[config.mk]
export PLATFORM = ihp-sg13g2
export DESIGN_NAME = ahb_slave_arbiter_flat
export DESIGN_NICKNAME = d
export VERILOG_FILES = /design/src/rtl/ahb_slave_arbiter_if.sv /design/src/rtl/ahb_slave_arbiter.sv /design/src/flat_wrapper.sv
export SDC_FILE = /design/constraint.sdc
export NUM_CORES = 1
export LEC_CHECK = 0
export BUFFER_PORTS_ARGS = -buffer_cell sg13g2_buf_2
export CAP_MARGIN = 40
export CORE_UTILIZATION = 29
export CTS_BUF_LIST = sg13g2_buf_8
export DETAILED_ROUTE_END_ITERATION = 8
export PLACE_DENSITY = 0.83
export SLEW_MARGIN = 0
export SYNTH_ARGS = -nofsm -noshare
export SYNTH_HDL_FRONTEND = slang
export SYNTH_SLANG_ARGS = --single-unit
[constraint.sdc]
create_clock -name HCLK -period 1.2 [get_ports HCLK]
set_input_delay 0.06 -clock HCLK [delete_from_list [all_inputs] [get_ports HCLK]]
set_output_delay 0.06 -clock HCLK [all_outputs]
set_load 0.02 [all_outputs]
[src/rtl/ahb_slave_arbiter_if.sv]
// Purpose: bus bundle between the master BFMs, the arbiter and the shared AHB slave.
// Latency: none, wiring only.
// Backpressure: carries S_HREADYOUT/HREADY; the arbiter owns all stall decisions.
interface ahb_slave_arbiter_if #(
  parameter int NMST   = 2,
  parameter int AWIDTH = 10
);
  // master request side
  logic [NMST-1:0]        HBUSREQ;
  logic [NMST-1:0]        HLOCK;
  logic [NMST-1:0]        HGRANT;
  logic [1:0]             HMASTER;
  logic [2*NMST-1:0]      M_HTRANS;
  logic [AWIDTH*NMST-1:0] M_HADDR;
  logic [NMST-1:0]        M_HWRITE;
  logic [3*NMST-1:0]      M_HSIZE;
  logic [3*NMST-1:0]      M_HBURST;
  logic [4*NMST-1:0]      M_HPROT;
  logic [32*NMST-1:0]     M_HWDATA;
  // shared slave side
  logic                   S_HSEL;
  logic [1:0]             S_HTRANS;
  logic [AWIDTH-1:0]      S_HADDR;
  logic                   S_HWRITE;
  logic [2:0]             S_HSIZE;
  logic [2:0]             S_HBURST;
  logic [3:0]             S_HPROT;
  logic                   S_HMASTLOCK;
  logic [31:0]            S_HWDATA;
  logic                   S_HREADYOUT;
  logic [31:0]            S_HRDATA;
  logic                   S_HRESP;
  // response broadcast to all masters
  logic                   HREADY;
  logic [31:0]            HRDATA;
  logic                   HRESP;

  // arbiter view: consumes master requests and slave responses
  modport slave (
    input  HBUSREQ, HLOCK, M_HTRANS, M_HADDR, M_HWRITE, M_HSIZE, M_HBURST, M_HPROT, M_HWDATA,
    input  S_HREADYOUT, S_HRDATA, S_HRESP,
    output HGRANT, HMASTER,
    output S_HSEL, S_HTRANS, S_HADDR, S_HWRITE, S_HSIZE, S_HBURST, S_HPROT, S_HMASTLOCK, S_HWDATA,
    output HREADY, HRDATA, HRESP
  );

  // environment view: masters and slave model drive the arbiter inputs
  modport master (
    output HBUSREQ, HLOCK, M_HTRANS, M_HADDR, M_HWRITE, M_HSIZE, M_HBURST, M_HPROT, M_HWDATA,
    output S_HREADYOUT, S_HRDATA, S_HRESP,
    input  HGRANT, HMASTER,
    input  S_HSEL, S_HTRANS, S_HADDR, S_HWRITE, S_HSIZE, S_HBURST, S_HPROT, S_HMASTLOCK, S_HWDATA,
    input  HREADY, HRDATA, HRESP
  );
endinterface

[src/rtl/ahb_slave_arbiter.sv]
// Purpose: round-robin AHB arbiter sharing one slave between NMST masters, with lock support.
// Latency: request->HGRANT 1 cycle; HGRANT->HMASTER and HMASTER->data owner on next HREADY=1 edge.
// Backpressure: HREADY=0 freezes grant, owners, pointer and lock state; slave response is broadcast.
module ahb_slave_arbiter #(
  parameter int NMST   = 2,
  parameter int AWIDTH = 10,
  parameter int DEFMST = 0
) (
  input logic HCLK,
  input logic HRESETN,
  ahb_slave_arbiter_if.slave bus
);

  localparam logic [1:0]      HTRANS_IDLE = 2'b00;
  localparam logic [1:0]      DEF_IDX     = 2'(DEFMST);
  localparam logic [NMST-1:0] DEF_GRANT   = NMST'(1) << DEFMST;

  logic [NMST-1:0] grant_q, grant_d;
  logic [1:0]      hmaster_q, hmaster_d;
  logic [1:0]      dmst_q, dmst_d;
  logic [1:0]      last_q, last_d;
  logic            lock_q, lock_d;
  logic            mastlock_q, mastlock_d;

  // per-master views padded to 4 entries so 2-bit indices never fall off the end
  logic [3:0]        busreq4, hlock4, hwrite4;
  logic [1:0]        htrans_a [4];
  logic [AWIDTH-1:0] haddr_a  [4];
  logic [2:0]        hsize_a  [4];
  logic [2:0]        hburst_a [4];
  logic [3:0]        hprot_a  [4];
  logic [31:0]       hwdata_a [4];

  logic       hready;
  logic [1:0] gidx;
  logic [1:0] win;
  logic [1:0] idx;
  logic [1:0] sel;
  logic       any_req;
  logic       arb_ok;

  assign hready = bus.S_HREADYOUT;

  // unpack the flat per-master buses; unused slots read as zero
  always_comb begin
    busreq4 = '0;
    hlock4  = '0;
    hwrite4 = '0;
    for (int i = 0; i < 4; i++) begin
      htrans_a[i] = '0;
      haddr_a[i]  = '0;
      hsize_a[i]  = '0;
      hburst_a[i] = '0;
      hprot_a[i]  = '0;
      hwdata_a[i] = '0;
    end
    busreq4[NMST-1:0] = bus.HBUSREQ;
    hlock4[NMST-1:0]  = bus.HLOCK;
    hwrite4[NMST-1:0] = bus.M_HWRITE;
    for (int i = 0; i < NMST; i++) begin
      htrans_a[i] = bus.M_HTRANS[2*i +: 2];
      haddr_a[i]  = bus.M_HADDR[AWIDTH*i +: AWIDTH];
      hsize_a[i]  = bus.M_HSIZE[3*i +: 3];
      hburst_a[i] = bus.M_HBURST[3*i +: 3];
      hprot_a[i]  = bus.M_HPROT[4*i +: 4];
      hwdata_a[i] = bus.M_HWDATA[32*i +: 32];
    end
  end

  // current grantee index and round-robin winner search starting after last
  always_comb begin
    gidx    = 2'd0;
    win     = DEF_IDX;
    idx     = 2'd0;
    any_req = 1'b0;
    for (int i = 0; i < NMST; i++) begin
      if (grant_q[i]) gidx = 2'(i);
    end
    for (int k = 0; k < NMST; k++) begin
      idx = 2'((int'(last_q) + 1 + k) % NMST);
      if (!any_req && busreq4[idx]) begin
        any_req = 1'b1;
        win     = idx;
      end
    end
  end

  // next-state: arbitration only when the grantee is not mid-burst and no lock is held
  always_comb begin
    grant_d    = grant_q;
    hmaster_d  = hmaster_q;
    dmst_d     = dmst_q;
    last_d     = last_q;
    lock_d     = lock_q;
    mastlock_d = mastlock_q;
    sel        = any_req ? win : DEF_IDX;
    arb_ok     = hready && !(lock_q && hlock4[gidx]) &&
                 (!busreq4[gidx] || htrans_a[gidx] == HTRANS_IDLE);
    if (hready) begin
      hmaster_d  = gidx;
      mastlock_d = hlock4[gidx];
      dmst_d     = hmaster_q;
      // owner released its lock: flag clears even if the grantee keeps the bus
      if (lock_q && !hlock4[gidx]) lock_d = 1'b0;
      if (arb_ok) begin
        for (int i = 0; i < NMST; i++) grant_d[i] = (sel == 2'(i));
        if (any_req) begin
          last_d = win;
          lock_d = hlock4[win];
        end else begin
          lock_d = 1'b0;
        end
      end
    end
  end

  // state registers with synchronous active-low reset
  always_ff @(posedge HCLK) begin
    if (!HRESETN) begin
      grant_q    <= DEF_GRANT;
      hmaster_q  <= DEF_IDX;
      dmst_q     <= DEF_IDX;
      last_q     <= DEF_IDX;
      lock_q     <= 1'b0;
      mastlock_q <= 1'b0;
    end else begin
      grant_q    <= grant_d;
      hmaster_q  <= hmaster_d;
      dmst_q     <= dmst_d;
      last_q     <= last_d;
      lock_q     <= lock_d;
      mastlock_q <= mastlock_d;
    end
  end

  assign bus.HGRANT      = grant_q;
  assign bus.HMASTER     = hmaster_q;
  assign bus.S_HSEL      = 1'b1;
  // no new transfer may reach the slave while reset is asserted
  assign bus.S_HTRANS    = HRESETN ? htrans_a[hmaster_q] : HTRANS_IDLE;
  assign bus.S_HADDR     = haddr_a[hmaster_q];
  assign bus.S_HWRITE    = hwrite4[hmaster_q];
  assign bus.S_HSIZE     = hsize_a[hmaster_q];
  assign bus.S_HBURST    = hburst_a[hmaster_q];
  assign bus.S_HPROT     = hprot_a[hmaster_q];
  assign bus.S_HMASTLOCK = mastlock_q;
  assign bus.S_HWDATA    = hwdata_a[dmst_q];
  assign bus.HREADY      = bus.S_HREADYOUT;
  assign bus.HRDATA      = bus.S_HRDATA;
  assign bus.HRESP       = bus.S_HRESP;

endmodule

[src/flat_wrapper.sv]
// flat-port wrapper written by rule: the top's interface ports become plain ports
module ahb_slave_arbiter_flat 
#(
  parameter int NMST   = 2,
  parameter int AWIDTH = 10,
  parameter int DEFMST = 0
)
  (HCLK, HRESETN, bus_HBUSREQ, bus_HLOCK, bus_M_HTRANS, bus_M_HADDR, bus_M_HWRITE, bus_M_HSIZE, bus_M_HBURST, bus_M_HPROT, bus_M_HWDATA, bus_S_HREADYOUT, bus_S_HRDATA, bus_S_HRESP, bus_HGRANT, bus_HMASTER, bus_S_HSEL, bus_S_HTRANS, bus_S_HADDR, bus_S_HWRITE, bus_S_HSIZE, bus_S_HBURST, bus_S_HPROT, bus_S_HMASTLOCK, bus_S_HWDATA, bus_HREADY, bus_HRDATA, bus_HRESP);
  ahb_slave_arbiter_if #(.NMST(NMST), .AWIDTH(AWIDTH)) bus_i ();
  input logic HCLK;
  input logic HRESETN;
  input wire logic [$bits(bus_i.HBUSREQ)-1:0] bus_HBUSREQ;
  input wire logic [$bits(bus_i.HLOCK)-1:0] bus_HLOCK;
  input wire logic [$bits(bus_i.M_HTRANS)-1:0] bus_M_HTRANS;
  input wire logic [$bits(bus_i.M_HADDR)-1:0] bus_M_HADDR;
  input wire logic [$bits(bus_i.M_HWRITE)-1:0] bus_M_HWRITE;
  input wire logic [$bits(bus_i.M_HSIZE)-1:0] bus_M_HSIZE;
  input wire logic [$bits(bus_i.M_HBURST)-1:0] bus_M_HBURST;
  input wire logic [$bits(bus_i.M_HPROT)-1:0] bus_M_HPROT;
  input wire logic [$bits(bus_i.M_HWDATA)-1:0] bus_M_HWDATA;
  input wire logic [$bits(bus_i.S_HREADYOUT)-1:0] bus_S_HREADYOUT;
  input wire logic [$bits(bus_i.S_HRDATA)-1:0] bus_S_HRDATA;
  input wire logic [$bits(bus_i.S_HRESP)-1:0] bus_S_HRESP;
  output wire logic [$bits(bus_i.HGRANT)-1:0] bus_HGRANT;
  output wire logic [$bits(bus_i.HMASTER)-1:0] bus_HMASTER;
  output wire logic [$bits(bus_i.S_HSEL)-1:0] bus_S_HSEL;
  output wire logic [$bits(bus_i.S_HTRANS)-1:0] bus_S_HTRANS;
  output wire logic [$bits(bus_i.S_HADDR)-1:0] bus_S_HADDR;
  output wire logic [$bits(bus_i.S_HWRITE)-1:0] bus_S_HWRITE;
  output wire logic [$bits(bus_i.S_HSIZE)-1:0] bus_S_HSIZE;
  output wire logic [$bits(bus_i.S_HBURST)-1:0] bus_S_HBURST;
  output wire logic [$bits(bus_i.S_HPROT)-1:0] bus_S_HPROT;
  output wire logic [$bits(bus_i.S_HMASTLOCK)-1:0] bus_S_HMASTLOCK;
  output wire logic [$bits(bus_i.S_HWDATA)-1:0] bus_S_HWDATA;
  output wire logic [$bits(bus_i.HREADY)-1:0] bus_HREADY;
  output wire logic [$bits(bus_i.HRDATA)-1:0] bus_HRDATA;
  output wire logic [$bits(bus_i.HRESP)-1:0] bus_HRESP;
  assign bus_i.HBUSREQ = bus_HBUSREQ;
  assign bus_i.HLOCK = bus_HLOCK;
  assign bus_i.M_HTRANS = bus_M_HTRANS;
  assign bus_i.M_HADDR = bus_M_HADDR;
  assign bus_i.M_HWRITE = bus_M_HWRITE;
  assign bus_i.M_HSIZE = bus_M_HSIZE;
  assign bus_i.M_HBURST = bus_M_HBURST;
  assign bus_i.M_HPROT = bus_M_HPROT;
  assign bus_i.M_HWDATA = bus_M_HWDATA;
  assign bus_i.S_HREADYOUT = bus_S_HREADYOUT;
  assign bus_i.S_HRDATA = bus_S_HRDATA;
  assign bus_i.S_HRESP = bus_S_HRESP;
  assign bus_HGRANT = bus_i.HGRANT;
  assign bus_HMASTER = bus_i.HMASTER;
  assign bus_S_HSEL = bus_i.S_HSEL;
  assign bus_S_HTRANS = bus_i.S_HTRANS;
  assign bus_S_HADDR = bus_i.S_HADDR;
  assign bus_S_HWRITE = bus_i.S_HWRITE;
  assign bus_S_HSIZE = bus_i.S_HSIZE;
  assign bus_S_HBURST = bus_i.S_HBURST;
  assign bus_S_HPROT = bus_i.S_HPROT;
  assign bus_S_HMASTLOCK = bus_i.S_HMASTLOCK;
  assign bus_S_HWDATA = bus_i.S_HWDATA;
  assign bus_HREADY = bus_i.HREADY;
  assign bus_HRDATA = bus_i.HRDATA;
  assign bus_HRESP = bus_i.HRESP;
  ahb_slave_arbiter #(.NMST(NMST), .AWIDTH(AWIDTH), .DEFMST(DEFMST)) u_core (.HCLK(HCLK), .HRESETN(HRESETN), .bus(bus_i));
endmodule
# ---- Word-level counts from Yosys, hierarchy flattened
# Index checks and enable logic that the tools add are counted.
dict set report word_totals {
  word_cells 81
  regBits 10
}
dict set report op_classes {
  bitwise 5
  addsub 2
  reduce_logical 16
  n_eq_ne 1
  muxes 43
  order_cmp 8
}
# cell n
set op_table {}
lappend op_table {{binary-select mux 32 bit (select 2 bit)} 1}
lappend op_table {{2-to-1 mux 32 bit} 2}
lappend op_table {{adder 32 x 2 -> 32 bit, second input constant} 1}
lappend op_table {{binary-select mux 10 bit (select 2 bit)} 1}
lappend op_table {{2-to-1 mux 10 bit} 2}
lappend op_table {{2-to-1 mux 2 bit} 8}
lappend op_table {{binary-select mux 1 bit (select 2 bit)} 6}
lappend op_table {{binary-select mux 3 bit (select 2 bit)} 2}
lappend op_table {{less-than comparator 2 x 3 -> 1 bit, second input constant} 4}
lappend op_table {{2-to-1 mux 1 bit} 12}
lappend op_table {{2-to-1 mux 3 bit} 4}
lappend op_table {{greater-or-equal comparator 3 bit, second input constant} 3}
lappend op_table {{binary-select mux 2 bit (select 2 bit)} 2}
lappend op_table {{binary-select mux 4 bit (select 2 bit)} 1}
lappend op_table {{2-to-1 mux 4 bit} 2}
lappend op_table {{inverter 2 -> 3 bit} 2}
lappend op_table {{logical AND 1 bit} 5}
lappend op_table {{zero test 1 bit} 4}
lappend op_table {{zero test 2 bit} 2}
lappend op_table {{AND reduction 2 bit} 2}
lappend op_table {{adder 2 x 1 -> 3 bit, second input constant} 1}
lappend op_table {{less-than comparator 1 x 3 -> 1 bit, second input constant} 1}
lappend op_table {{inverter 1 -> 3 bit} 1}
lappend op_table {{AND reduction 3 bit} 1}
lappend op_table {{other kinds (5)} 5}

# ---- Depth between registers and ports, before layout
# Gate-level depths: netlist (run 1).
dict set report logic_depth {
  ltp_word 12
  ltp_mapped 4
}

# ---- Least setup slack after synthesis (run 1)
# OpenSTA, ideal clock, no wires.
dict set report synth_timing {
  path_type {register to register}
  startpoint {reg u_core.grant_q[1], in the netlist u_core.bus.HGRANT[1]}
  endpoint {reg u_core.last_q[0]}
  setup_slack_ps 128
  path_stages_with_launch 5
  setup_ps 140
  required_ps 1060
  period_less_slack_ps 1072
  arrival_time_ps 932
  cell_sequence {dfrbpq_1 > mux2_1 > a221oi_1 > nand3_1 > a221oi_1}
}
dict set report synth_via {
  elab_chain_cells 9
  elab_cells_between_ends 17
  cone_classes {mux: 8; bitwise: 1; reduce/logical: 8}
}
# element line_no
set synth_rtl {}
lappend synth_rtl {{from (decl)} ahb_slave_arbiter.sv:18} ;# logic [NMST-1:0] grant_q, grant_d;
lappend synth_rtl {{from (signal assigned)} ahb_slave_arbiter.sv:127} ;# grant_q <= grant_d;
lappend synth_rtl {{2-to-1 mux 1 bit (*)} ahb_slave_arbiter.sv:77} ;# if (grant_q[i]) gidx = 2'(i);
lappend synth_rtl {{inverter 1 -> 3 bit (implied by the code)} ahb_slave_arbiter.sv:98} ;# (!busreq4[gidx] || htrans_a[gidx] == HTRANS_IDLE);
lappend synth_rtl {{binary-select mux 2 bit (select 2 bit)} ahb_slave_arbiter.sv:98}
lappend synth_rtl {{2-to-1 mux 2 bit (implied by the code) (2 in a row)} ahb_slave_arbiter.sv:98}
lappend synth_rtl {{zero test 2 bit} ahb_slave_arbiter.sv:98}
lappend synth_rtl {{logical OR 1 bit} ahb_slave_arbiter.sv:98}
lappend synth_rtl {{logical AND 1 bit (*)} ahb_slave_arbiter.sv:97} ;# arb_ok = hready && !(lock_q && hlock4[gidx]) &&
lappend synth_rtl {{AND reduction 3 bit (no source line) (*)} n/a}
lappend synth_rtl {{to (signal assigned)} ahb_slave_arbiter.sv:130} ;# last_q <= last_d;
lappend synth_rtl {{to (decl)} ahb_slave_arbiter.sv:21} ;# logic [1:0] last_q, last_d;
# Every way passes the cells marked *; elsewhere a longest branch is shown, timed or not. The select of a mux whose other input is x is not followed.
# A chain may end at the register's enable or synchronous reset.

# ---- Worst setup path after layout (run 1)
dict set report layout_timing {
  startpoint {reg u_core.grant_q[1], in the netlist u_core.bus.HGRANT[1]}
  endpoint {reg u_core.grant_q[1], in the netlist u_core.bus.HGRANT[1]}
}
dict set report layout_via {
  elab_chain_cells 9
  elab_cells_between_ends 17
  cone_classes {mux: 8; bitwise: 1; reduce/logical: 8}
}
# element line_no
set layout_rtl {}
lappend layout_rtl {{2-to-1 mux 1 bit (*)} ahb_slave_arbiter.sv:77}
lappend layout_rtl {{inverter 1 -> 3 bit (implied by the code)} ahb_slave_arbiter.sv:98}
lappend layout_rtl {{binary-select mux 2 bit (select 2 bit)} ahb_slave_arbiter.sv:98}
lappend layout_rtl {{2-to-1 mux 2 bit (implied by the code) (2 in a row)} ahb_slave_arbiter.sv:98}
lappend layout_rtl {{zero test 2 bit} ahb_slave_arbiter.sv:98}
lappend layout_rtl {{logical OR 1 bit} ahb_slave_arbiter.sv:98}
lappend layout_rtl {{logical AND 1 bit (*)} ahb_slave_arbiter.sv:97}
lappend layout_rtl {{AND reduction 2 bit (no source line) (*)} n/a}
# Marked as above.

==> results.txt, run 1 <==
status: finished clean
CP arrival: 1130 ps
Metal2 wire length: 5140 um
Nets: 450
CP delay by family, top: simple AND/OR/NAND/NOR gates
crit path cell chain: mux2_1 -> a221oi_1 -> and4_1 -> or2_1
Hold Path Class: input pin to primary output
Layout fillers: 386
Yosys warnings: 1
# setup viols final: 0
MaxCap Viol Count: 0
CTS Hold Buffers Added: 0
1st-iter DRT viols: 62
WP depth: 4
Metal3 wire len: 3450 um
Root Driver: buf_8
post-synthesis sequential area ratio: 0.171
CTS buffer count: 3
CTS-repair resized insts: 0
max-slew violations: 0
n_diodes: 0
port bufs: 176
critical path's slowest cell: a221oi_1
die area: 14000 um^2
area grow syn2layout: 74.7%
Critical Path RT: 1210 ps
Worst R2R Path Depth: 4
Reg clk slew, reported paths: 20 ps
Setup Crit Path Kind: register to register
I/O Pins: 245
post-layout minimum cycle time: 1130 ps
post-route ant nets: 0
crit-path max FO: 5
Hold Fails Final Rpt: 0
Slew HR: 0.882
CP Launch Type: register
unrepaired setup endpoints after global routing: no
setup TNS: 0 ps
worst reg2reg setup slack: 70 ps
pwr dens: 284 nW/um^2
All-Layer GR Usage: 0.0775
Hold EP: bus_HRDATA[1]
number of tapcells: 0
Post-CTS Setup Inserts: 0
vias per cell: 4.94
Initial Utilization: 0.307
Worst-Skew Late Latency: 120 ps
DR pass1 iterations: 4
post-DR wirelength/cell: 28.9 um
Buf/Inv on CP: 0
CP Capture Type: register
max-fanout violation count: 0
DRC: 0
Worst Max-Slew Pin Slew: 296 ps
H-tree levels: 1
cells after synthesis: 147
Post-DP HPWL: 7980 um
DR vias: 1477
post-detailed-routing wire length: 8650 um
TritonCTS clock tree: built
post-synthesis instance area: 2010 um^2
fraction of layout cells with a size suffix above 1: 0.615
GRT overflow: 0
Post-Route Utilization: 0.536
worst vdd ir: 5.00 mV
maximum clock insertion buffer count: 2
final worst-path cycle share: 0.939
Hold Path Origin: bus_S_HRDATA[1]
RR Startpoint: u_core.bus.HGRANT[1]
die width: 118 um
hold depth: 0
DR WL Metal4: 62 um
RR Endpoint: u_core.bus.HGRANT[1]
Placement Rows: 21
Leak Pwr: 217 nW
distinct cell type count after synthesis: 20
fmax: 887 MHz
first-pass GRT wire length: 11700 um
vias in the first global route: 1462
syn avg cell area: 13.7 um^2
Setup Skew: 0.418 ps
Synth Register Bits: 7
Die Span Y: 118 um
total power: 0.000998 W
largest net degree at the start of global routing: 9
core box area: 6550 um^2
initial antenna violation count: 0
clock sink count: 7
slowest stage delay, CP: 270 ps
gp weighted congestion: 0.518
[kinds of logic (layout without fill, tap and decap cells)]
group | count (synthesis) | after routing | share of synthesized area
and+or+nand+nor | 25 | 25 | 0.109
AOI/OAI and AO/OA | 12 | 12 | 0.0596
other | 2 | 9 | 0.00722
DFF | 7 | 7 | 0.171
buffers and inverters | 47 | 192 | 0.166
muxes | 54 | 54 | 0.487
[how the worst max path moves through the flow]
stage               slack [ps]            startpoint                    to
global route                10  u_core.bus.HGRANT[1]  u_core.bus.HGRANT[1]
finish                      70  u_core.bus.HGRANT[1]  u_core.bus.HGRANT[1]
global placement           130  u_core.bus.HGRANT[1]      u_core.last_q[0]
floorplan                  130  u_core.bus.HGRANT[1]      u_core.last_q[0]
detailed placement          90  u_core.bus.HGRANT[1]  u_core.bus.HGRANT[1]
CTS                         80  u_core.bus.HGRANT[1]  u_core.bus.HGRANT[1]
[cells in the final DEF, fill, tap and decap left out]
cell	synthesis	routed
inv_1	4	5
nor2_1	1	1
a21oi_1	7	7
buf_4	0	2
nand2_1	9	9
tiehi	1	8
and2_1	2	2
dfrbpq_1	7	7
nor3_1	1	1
a221oi_1	2	2
and3_1	1	1
tielo	1	1
and4_1	1	1
nor2b_1	1	1
or2_2	1	1
nand2b_1	2	2
o21ai_1	3	3
buf_2	0	177
buf_8	0	4
nand3_1	3	3
or2_1	3	3
buf_1	43	4
mux2_1	54	54
[power breakdown]
| group | switching, W | internal [W] |
|---|---|---|
| Combinational | 0.000183 | 0.000226 |
| Sequential | 0.00000644 | 0.000328 |
| Clock | 0.0000691 | 0.000186 |
| Total | 0.000259 | 0.000739 |
[synthesized netlist by cell type]
cell | number | share of area
nand3_1 | 3 | 0.014
and2_1 | 2 | 0.0090
inv_1 | 4 | 0.011
tielo | 1 | 0.0036
or2_1 | 3 | 0.014
o21ai_1 | 3 | 0.014
and3_1 | 1 | 0.0063
a21oi_1 | 7 | 0.032
nor3_1 | 1 | 0.0045
nor2b_1 | 1 | 0.0045
nor2_1 | 1 | 0.0036
and4_1 | 1 | 0.0072
buf_1 | 43 | 0.16
tiehi | 1 | 0.0036
mux2_1 | 54 | 0.49
dfrbpq_1 | 7 | 0.17
a221oi_1 | 2 | 0.014
nand2_1 | 9 | 0.032
or2_2 | 1 | 0.0054
nand2b_1 | 2 | 0.0090
[layout make-up]
| cell class | instances | area (um^2) | share of cell area |
|---|---|---|---|
| Timing Repair Buffer | 184 | 1690 | 0.480 |
| Multi-Input combinational cell | 91 | 1320 | 0.376 |
| Sequential cell | 7 | 343 | 0.0976 |
| Clock buffer | 3 | 70.8 | 0.0201 |
| Tie cell | 9 | 65.3 | 0.0186 |
| Inverter | 4 | 21.8 | 0.00620 |
| Clock inverter | 1 | 5.44 | 0.00155 |
[per-stage QoR]
stage	area, um^2	hold slack [ps]	instances	setup slack, ps
5_1_grt	3510	120	299	10.6
6_report	3510	120	299	72.6
3_3_place_gp	3440	120	295	128
3_5_place_dp	3440	120	295	87.2
4_1_cts	3510	120	299	78.5
2_1_floorplan	2060	147	154	128
[registers in the layout, summed over array words and instances (netlist names)]
name                    flops
u_core.bus.S_HMASTLOCK      1
u_core.bus.HMASTER          1
u_core.last_q               1
u_core.bus.HGRANT           2
u_core.dmst_q               1
u_core.lock_q               1
[metal layers]
layer | track usage | vias to the layer above | part of all wire
Metal5 | 0 | - | 0
Metal4 | 0.00238 | 0 | 0.0072
Metal3 | 0.111 | 22 | 0.40
Metal2 | 0.209 | 681 | 0.59
Metal1 | - | 774 | -
Power figures use the tool's default switching activity.
==> run 2: changes to the inputs <==
- CORE_UTILIZATION: 29 -> 31
- PLACE_DENSITY: 0.83 -> 0.88
- clock period: 1.2 -> 1.5 ns (I/O delays scaled with it)
==> results.txt, run 2 (same netlist as run 1, synthesis figures left out) <==
status: finished clean (unchanged)
Slew HR: 0.868 (was 0.882)
Internal: 0.000591 W (was 0.000739 W)
port bufs: 176 (unchanged)
1st-iter DRT viols: 84 (was 62)
pwr dens: 230 nW/um^2 (was 284 nW/um^2)
GRT overflow: 0 (unchanged)
Hold Path Class: input pin to register (was input pin to primary output)
Setup Skew: 0.777 ps (was 0.418 ps)
post-detailed-routing wire length: 8940 um (was 8650 um)
largest net degree at the start of global routing: 9 (unchanged)
setup TNS: 0 ps (unchanged)
Post-DP HPWL: 8300 um (was 7980 um)
Seq pwr share: 0.333 (was 0.335)
Switch Pwr: 0.000210 W (was 0.000259 W)
CTS Hold Buffers Added: 0 (unchanged)
final worst-path cycle share: 0.776 (was 0.939)
critical path's slowest cell: a221oi_1 (unchanged)
Root Driver: buf_8 (unchanged)
Worst Max-Slew Pin Slew: 332 ps (was 296 ps)
fraction of layout cells with a size suffix above 1: 0.602 (was 0.615)
vias in the first global route: 1547 (was 1462)
area of the multi-input gates: 1320 um^2 (unchanged)
Worst-Skew Late Latency: 120 ps (about the same)
area grow syn2layout: 73.1% (was 74.7%)
CP Capture Type: register (unchanged)
H-tree levels: 1 (unchanged)
clock sink count: 7 (unchanged)
Layout fillers: 359 (was 386)
DR vias: 1469 (was 1477)
Leak Pwr: 185 nW (was 217 nW)
maximum clock insertion buffer count: 2 (unchanged)
post-DR wirelength/cell: 29.9 um (was 28.9 um)
combinational fraction of design power: 0.413 (was 0.410)
# setup viols final: 0 (unchanged)
post-route ant nets: 0 (unchanged)
slowest stage delay, CP: 300 ps (was 270 ps)
max reg flops: 2 (unchanged)
fmax: 860 MHz (was 887 MHz)
I/O Pins: 245 (unchanged)
Setup Crit Path Kind: register to register (unchanged)
post-layout minimum cycle time: 1160 ps (was 1130 ps)
most used cell, CP: a221oi_1
unrepaired setup endpoints after global routing: no (unchanged)
n_diodes: 0 (unchanged)
total power: 0.000801 W (was 0.000998 W)
Hold Fails Final Rpt: 0 (unchanged)
Sw Share: 0.262 (was 0.259)
number of tapcells: 0 (unchanged)
Initial Utilization: 0.332 (was 0.307)
vias per cell: 4.91 (was 4.94)
MaxCap Viol Count: 0 (unchanged)
first-pass GRT wire length: 12700 um (was 11700 um)
core box area: 6060 um^2 (was 6550 um^2)
crit-path max FO: 5 (unchanged)
gp weighted congestion: 0.605 (was 0.518)
Critical Path RT: 1480 ps (was 1210 ps)
Placement Rows: 20 (was 21)
CTS buffer count: 3 (unchanged)
TritonCTS clock tree: built (unchanged)
max-fanout violation count: 0 (unchanged)
max-slew violations: 0 (unchanged)
sequential cell area: 343 um^2 (unchanged)
die area: 13300 um^2 (was 14000 um^2)
worst vdd ir: 2.32 mV (was 5.00 mV)
crit path cell chain: mux2_1 -> a221oi_1 -> nand3_1 -> a221oi_1 (was mux2_1 -> a221oi_1 -> and4_1 -> or2_1)
Clock power frac: 0.254 (was 0.256)
Post-CTS Setup Inserts: 0 (unchanged)
DRC: 0 (unchanged)
Layout Cells excl Fill: 299 (unchanged)
DR pass1 iterations: 4 (unchanged)
Die Span Y: 116 um (was 118 um)
All-Layer GR Usage: 0.0864 (was 0.0775)
initial antenna violation count: 0 (unchanged)
CP Launch Type: register (unchanged)
most frequent cells in the layout: buf_2 (176), mux2_1 (54), nand2_1 (9) (was buf_2 (177), mux2_1 (54), nand2_1 (9))
die width: 116 um (was 118 um)
placed cells: 295 (unchanged)
CP arrival: 1140 ps (was 1130 ps)
CTS-repair resized insts: 0 (unchanged)
Nets: 450 (unchanged)
Reg clk slew, reported paths: 20 ps (about the same)
commonest non-fill, non-tap cell in the layout: buf_2 (unchanged)
run 2: layout make-up:
type,count,share of cell area
clock inverter,1,0.00156
tie,9,0.0188
sequential,7,0.0985
inverter,4,0.00626
clock buffer,3,0.0203
multi-input combinational,91,0.379
timing repair buffer,184,0.475
run 2: metrics by stage:
stage	hold WS, ps	setup WS (ps)	cell area (um^2)	utilization
final	145	337	3480	0.574
after global routing	150	228	3480	0.574
after CTS	142	345	3480	0.574
after detailed placement	150	356	3400	0.562
after global placement	150	430	3400	0.562
after floorplan	162	428	2060	-
run 2: path summary, 6_finish.rpt:
kind                                            from                      to  slack [ps]  depth (start not counted)
worst min-delay path                         HRESETN  u_core.bus.S_HMASTLOCK         150                          3
worst min register to register         u_core.lock_q           u_core.lock_q         310                          2
worst max register to register  u_core.bus.HGRANT[1]        u_core.last_q[0]         340                          4
worst max-delay path            u_core.bus.HGRANT[1]        u_core.last_q[0]         340                          4
run 2: power by group through the flow:
stage | clock [W] | sequential, W | combinational (W)
finish | 0.000203 | 0.000267 | 0.000331
global route | 0.000217 | 0.000268 | 0.000353
CTS | 0.000208 | 0.000267 | 0.000330
detailed placement | 0 | 0.000269 | 0.000329
global placement | 0 | 0.000269 | 0.000320
floorplan | 0 | 0.000270 | 0.000186
run 2: per-layer routing:
| layer | GRT usage | vias up | routed length (um) |
|---|---|---|---|
| Metal3 | 0.122 | 18 | 3400 |
| Metal5 | 0 | - | 0 |
| Metal2 | 0.238 | 678 | 5440 |
| Metal1 | - | 773 | - |
| Metal4 | 0.000350 | 0 | 100 |
run 2: worst max-delay path: cells and delay by family, from the launching register on:
kind / cells / cell delay [ps]
AO/OA/AOI/OAI: 2 / 460
flip-flops: 1 / 230
multiplexers: 1 / 190
AND/OR/NAND/NOR: 1 / 140
==> run 3: changes to the inputs <==
- ABC_AREA: unset -> 1
- CORE_UTILIZATION: 31 -> 29
- PLACE_DENSITY: 0.88 -> 0.83
- clock period: 1.5 -> 1.1 ns (I/O delays scaled with it)
==> results.txt, run 3 <==
Area contributors post-synth: mux2_1 (47%), dfrbpq_1 (17%), buf_1 (13%) (was mux2_1 (49%), dfrbpq_1 (17%), buf_1 (16%))
commonest non-fill, non-tap cell in the layout: buf_2 (unchanged)
Nets: 457 (was 450)
status: finished clean (unchanged)
DR pass1 iterations: 4 (unchanged)
complex-gate fraction of the synthesized area: 0.0575 (was 0.0596)
port bufs: 176 (unchanged)
Worst-Skew Late Latency: 120 ps (about the same)
CP Capture Type: primary output (was register)
Reg clk slew, reported paths: 20 ps (about the same)
Worst Max-Slew Pin Slew: 215 ps (was 332 ps)
post-DR wirelength/cell: 29.5 um (was 29.9 um)
post-detailed-routing wire length: 9030 um (was 8940 um)
Slew HR: 0.914 (was 0.868)
Post-synth top cells: mux2_1 (53), buf_1 (36), nand2_1 (13) (was mux2_1 (54), buf_1 (43), nand2_1 (9))
Setup Crit Path Kind: register to primary output (was register to register)
Post-CTS Setup Inserts: 0 (unchanged)
vias in the first global route: 1545 (was 1547)
crit path cell chain: buf_2 -> buf_2 -> mux2_1 -> buf_2 (was mux2_1 -> a221oi_1 -> nand3_1 -> a221oi_1)
first-pass GRT wire length: 12500 um (was 12700 um)
fmax: 1030 MHz
TritonCTS clock tree: built (unchanged)
max reg flops: 2 (unchanged)
H-tree levels: 1 (unchanged)
CTS-repair resized insts: 0 (unchanged)
max-slew violations: 0 (unchanged)
XOR/XNOR Fraction of Synth Area: 0 (unchanged)
Leak Pwr: 216 nW (was 185 nW)
crit-path max FO: 8 (was 5)
DRC: 0 (unchanged)
cells after synthesis: 152 (was 147)
post-synthesis instance area: 2050 um^2 (was 2010 um^2)
vias per cell: 4.78 (was 4.91)
worst vdd ir: 3.26 mV (was 2.32 mV)
largest net degree at the start of global routing: 9 (unchanged)
die area: 14200 um^2 (was 13300 um^2)
post-route ant nets: 0 (unchanged)
Most used DFF post-synth: dfrbpq_1 (unchanged)
top-count cell post-synth: mux2_1 (unchanged)
post-layout minimum cycle time: 969 ps
CTS buffer count: 3 (unchanged)
unrepaired setup endpoints after global routing: no (unchanged)
biggest area consumer among synthesized cells: mux2_1 (unchanged)
Buf/Inv on CP: 3 (was 0)
final worst-path cycle share: 0.881
distinct cell type count after synthesis: 18 (was 20)
critical path's slowest cell: dfrbpq_1 (was a221oi_1)
1st-iter DRT viols: 60 (was 84)
pwr dens: 359 nW/um^2 (was 230 nW/um^2)
post-synthesis mux area share: 0.469 (was 0.487)
most used cell, CP: buf_2 (was a221oi_1)
# setup viols final: 0 (unchanged)
most frequent cells in the layout: buf_2 (181), mux2_1 (53), nand2_1 (13) (was buf_2 (176), mux2_1 (54), nand2_1 (9))
Yosys warnings: 1 (unchanged)
clock sink count: 7 (unchanged)
Hold Fails Final Rpt: 0 (unchanged)
I/O Pins: 245 (unchanged)
max-fanout violation count: 0 (unchanged)
slowest stage delay, CP: 210 ps (was 300 ps)
DR vias: 1462 (was 1469)
CP delay by family, top: buffers and inverters (was compound AO/OA/AOI/OAI gates)
setup TNS: 0 ps (unchanged)
post-synthesis sequential area ratio: 0.167 (was 0.171)
Placement Rows: 21 (was 20)
area grow syn2layout: 71.9% (was 73.1%)
Synth Register Bits: 7 (unchanged)
All-Layer GR Usage: 0.0803 (was 0.0864)
Setup Skew: 1.28 ps (was 0.777 ps)
Post-DP HPWL: 8390 um (was 8300 um)
Die Span Y: 119 um (was 116 um)
MaxCap Viol Count: 0 (unchanged)
CP arrival: 910 ps (was 1140 ps)
number of tapcells: 0 (unchanged)
core box area: 6630 um^2 (was 6060 um^2)
fraction of layout cells with a size suffix above 1: 0.624 (was 0.602)
largest family of logic cells by synthesized area: multiplexers (unchanged)
maximum clock insertion buffer count: 2 (unchanged)
die width: 119 um (was 116 um)
CP Launch Type: register (unchanged)
n_diodes: 0 (unchanged)
total power: 0.00127 W (was 0.000801 W)
Initial Utilization: 0.310 (was 0.332)
Hold Path Class: input pin to primary output (was input pin to register)
Simple-Gate Fraction of Synth Area: 0.120 (was 0.109)
top cell type's share of synthesized area: 0.469 (was 0.487)
syn avg cell area: 13.5 um^2 (was 13.7 um^2)
gp weighted congestion: 0.490 (was 0.605)
initial antenna violation count: 0 (unchanged)
GRT overflow: 0 (unchanged)
CTS Hold Buffers Added: 0 (unchanged)
Critical Path RT: 1040 ps (was 1480 ps)
Root Driver: buf_8 (unchanged)
[run 3: area by class of cell]
| class | count | area, um^2 |
|---|---|---|
| clock inverters | 1 | 5.44 |
| repair buffers | 186 | 1680 |
| multi-input cells | 94 | 1330 |
| fillers | 425 | 3100 |
| tie cells | 9 | 65.3 |
| clock buffers | 3 | 70.8 |
| flip-flops and latches | 7 | 343 |
| inverters | 6 | 38.1 |
[run 3: power by group]
group | total (W) | internal (W) | switching [W]
registers | 0.000378 | 0.000367 | 0.0000108
logic | 0.000607 | 0.000321 | 0.000287
clock network | 0.000280 | 0.000203 | 0.0000772
[run 3: path summary, 6_finish.rpt]
kind | start | to | slack, ps | depth (start not counted)
setup / recovery | u_core.dmst_q[0] | bus_S_HWDATA[19] | 130 | 4
hold / removal | bus_S_HRDATA[3] | bus_HRDATA[3] | 110 | 0
setup reg to reg | u_core.bus.HGRANT[1] | u_core.lock_q | 240 | 8
hold reg to reg | u_core.last_q[0] | u_core.last_q[0] | 310 | 2
[run 3: cell families (layout without fill, tap and decap cells)]
logic type             after synthesis  in the layout
DFF                                  7              7
AOI/OAI and AO/OA                   13             13
and+or+nand+nor                     28             28
other                                2              9
muxes                               53             53
buffers and inverters               49            196
[run 3: worst reg2reg max path: cells and delay by family, from the launching register on]
kind	cells	stage delay [ps]
buffers and inverters	1	50
DFF	1	240
AOI/OAI and AO/OA	1	60
and+or+nand+nor	6	400
[run 3: layer usage]
layer   routed length, um  track usage  vias to the layer above
Metal5                  0            0                        -
Metal3               3290        0.109                       17
Metal4                 59      0.00134                        0
Metal1                  -            -                      788
Metal2               5680        0.226                      657
[run 3: stage by stage]
stage | worst slack (ps) | util | cell area, um^2 | hold WS (ps) | cells
after global placement | 286 | 0.521 | 3450 | 110 | 302
final | 131 | 0.532 | 3530 | 110 | 306
after floorplan | 284 | - | 2100 | 126 | 159
after detailed placement | 243 | 0.521 | 3450 | 110 | 302
after CTS | 106 | 0.532 | 3530 | 110 | 306
after global routing | 62.5 | 0.532 | 3530 | 110 | 306
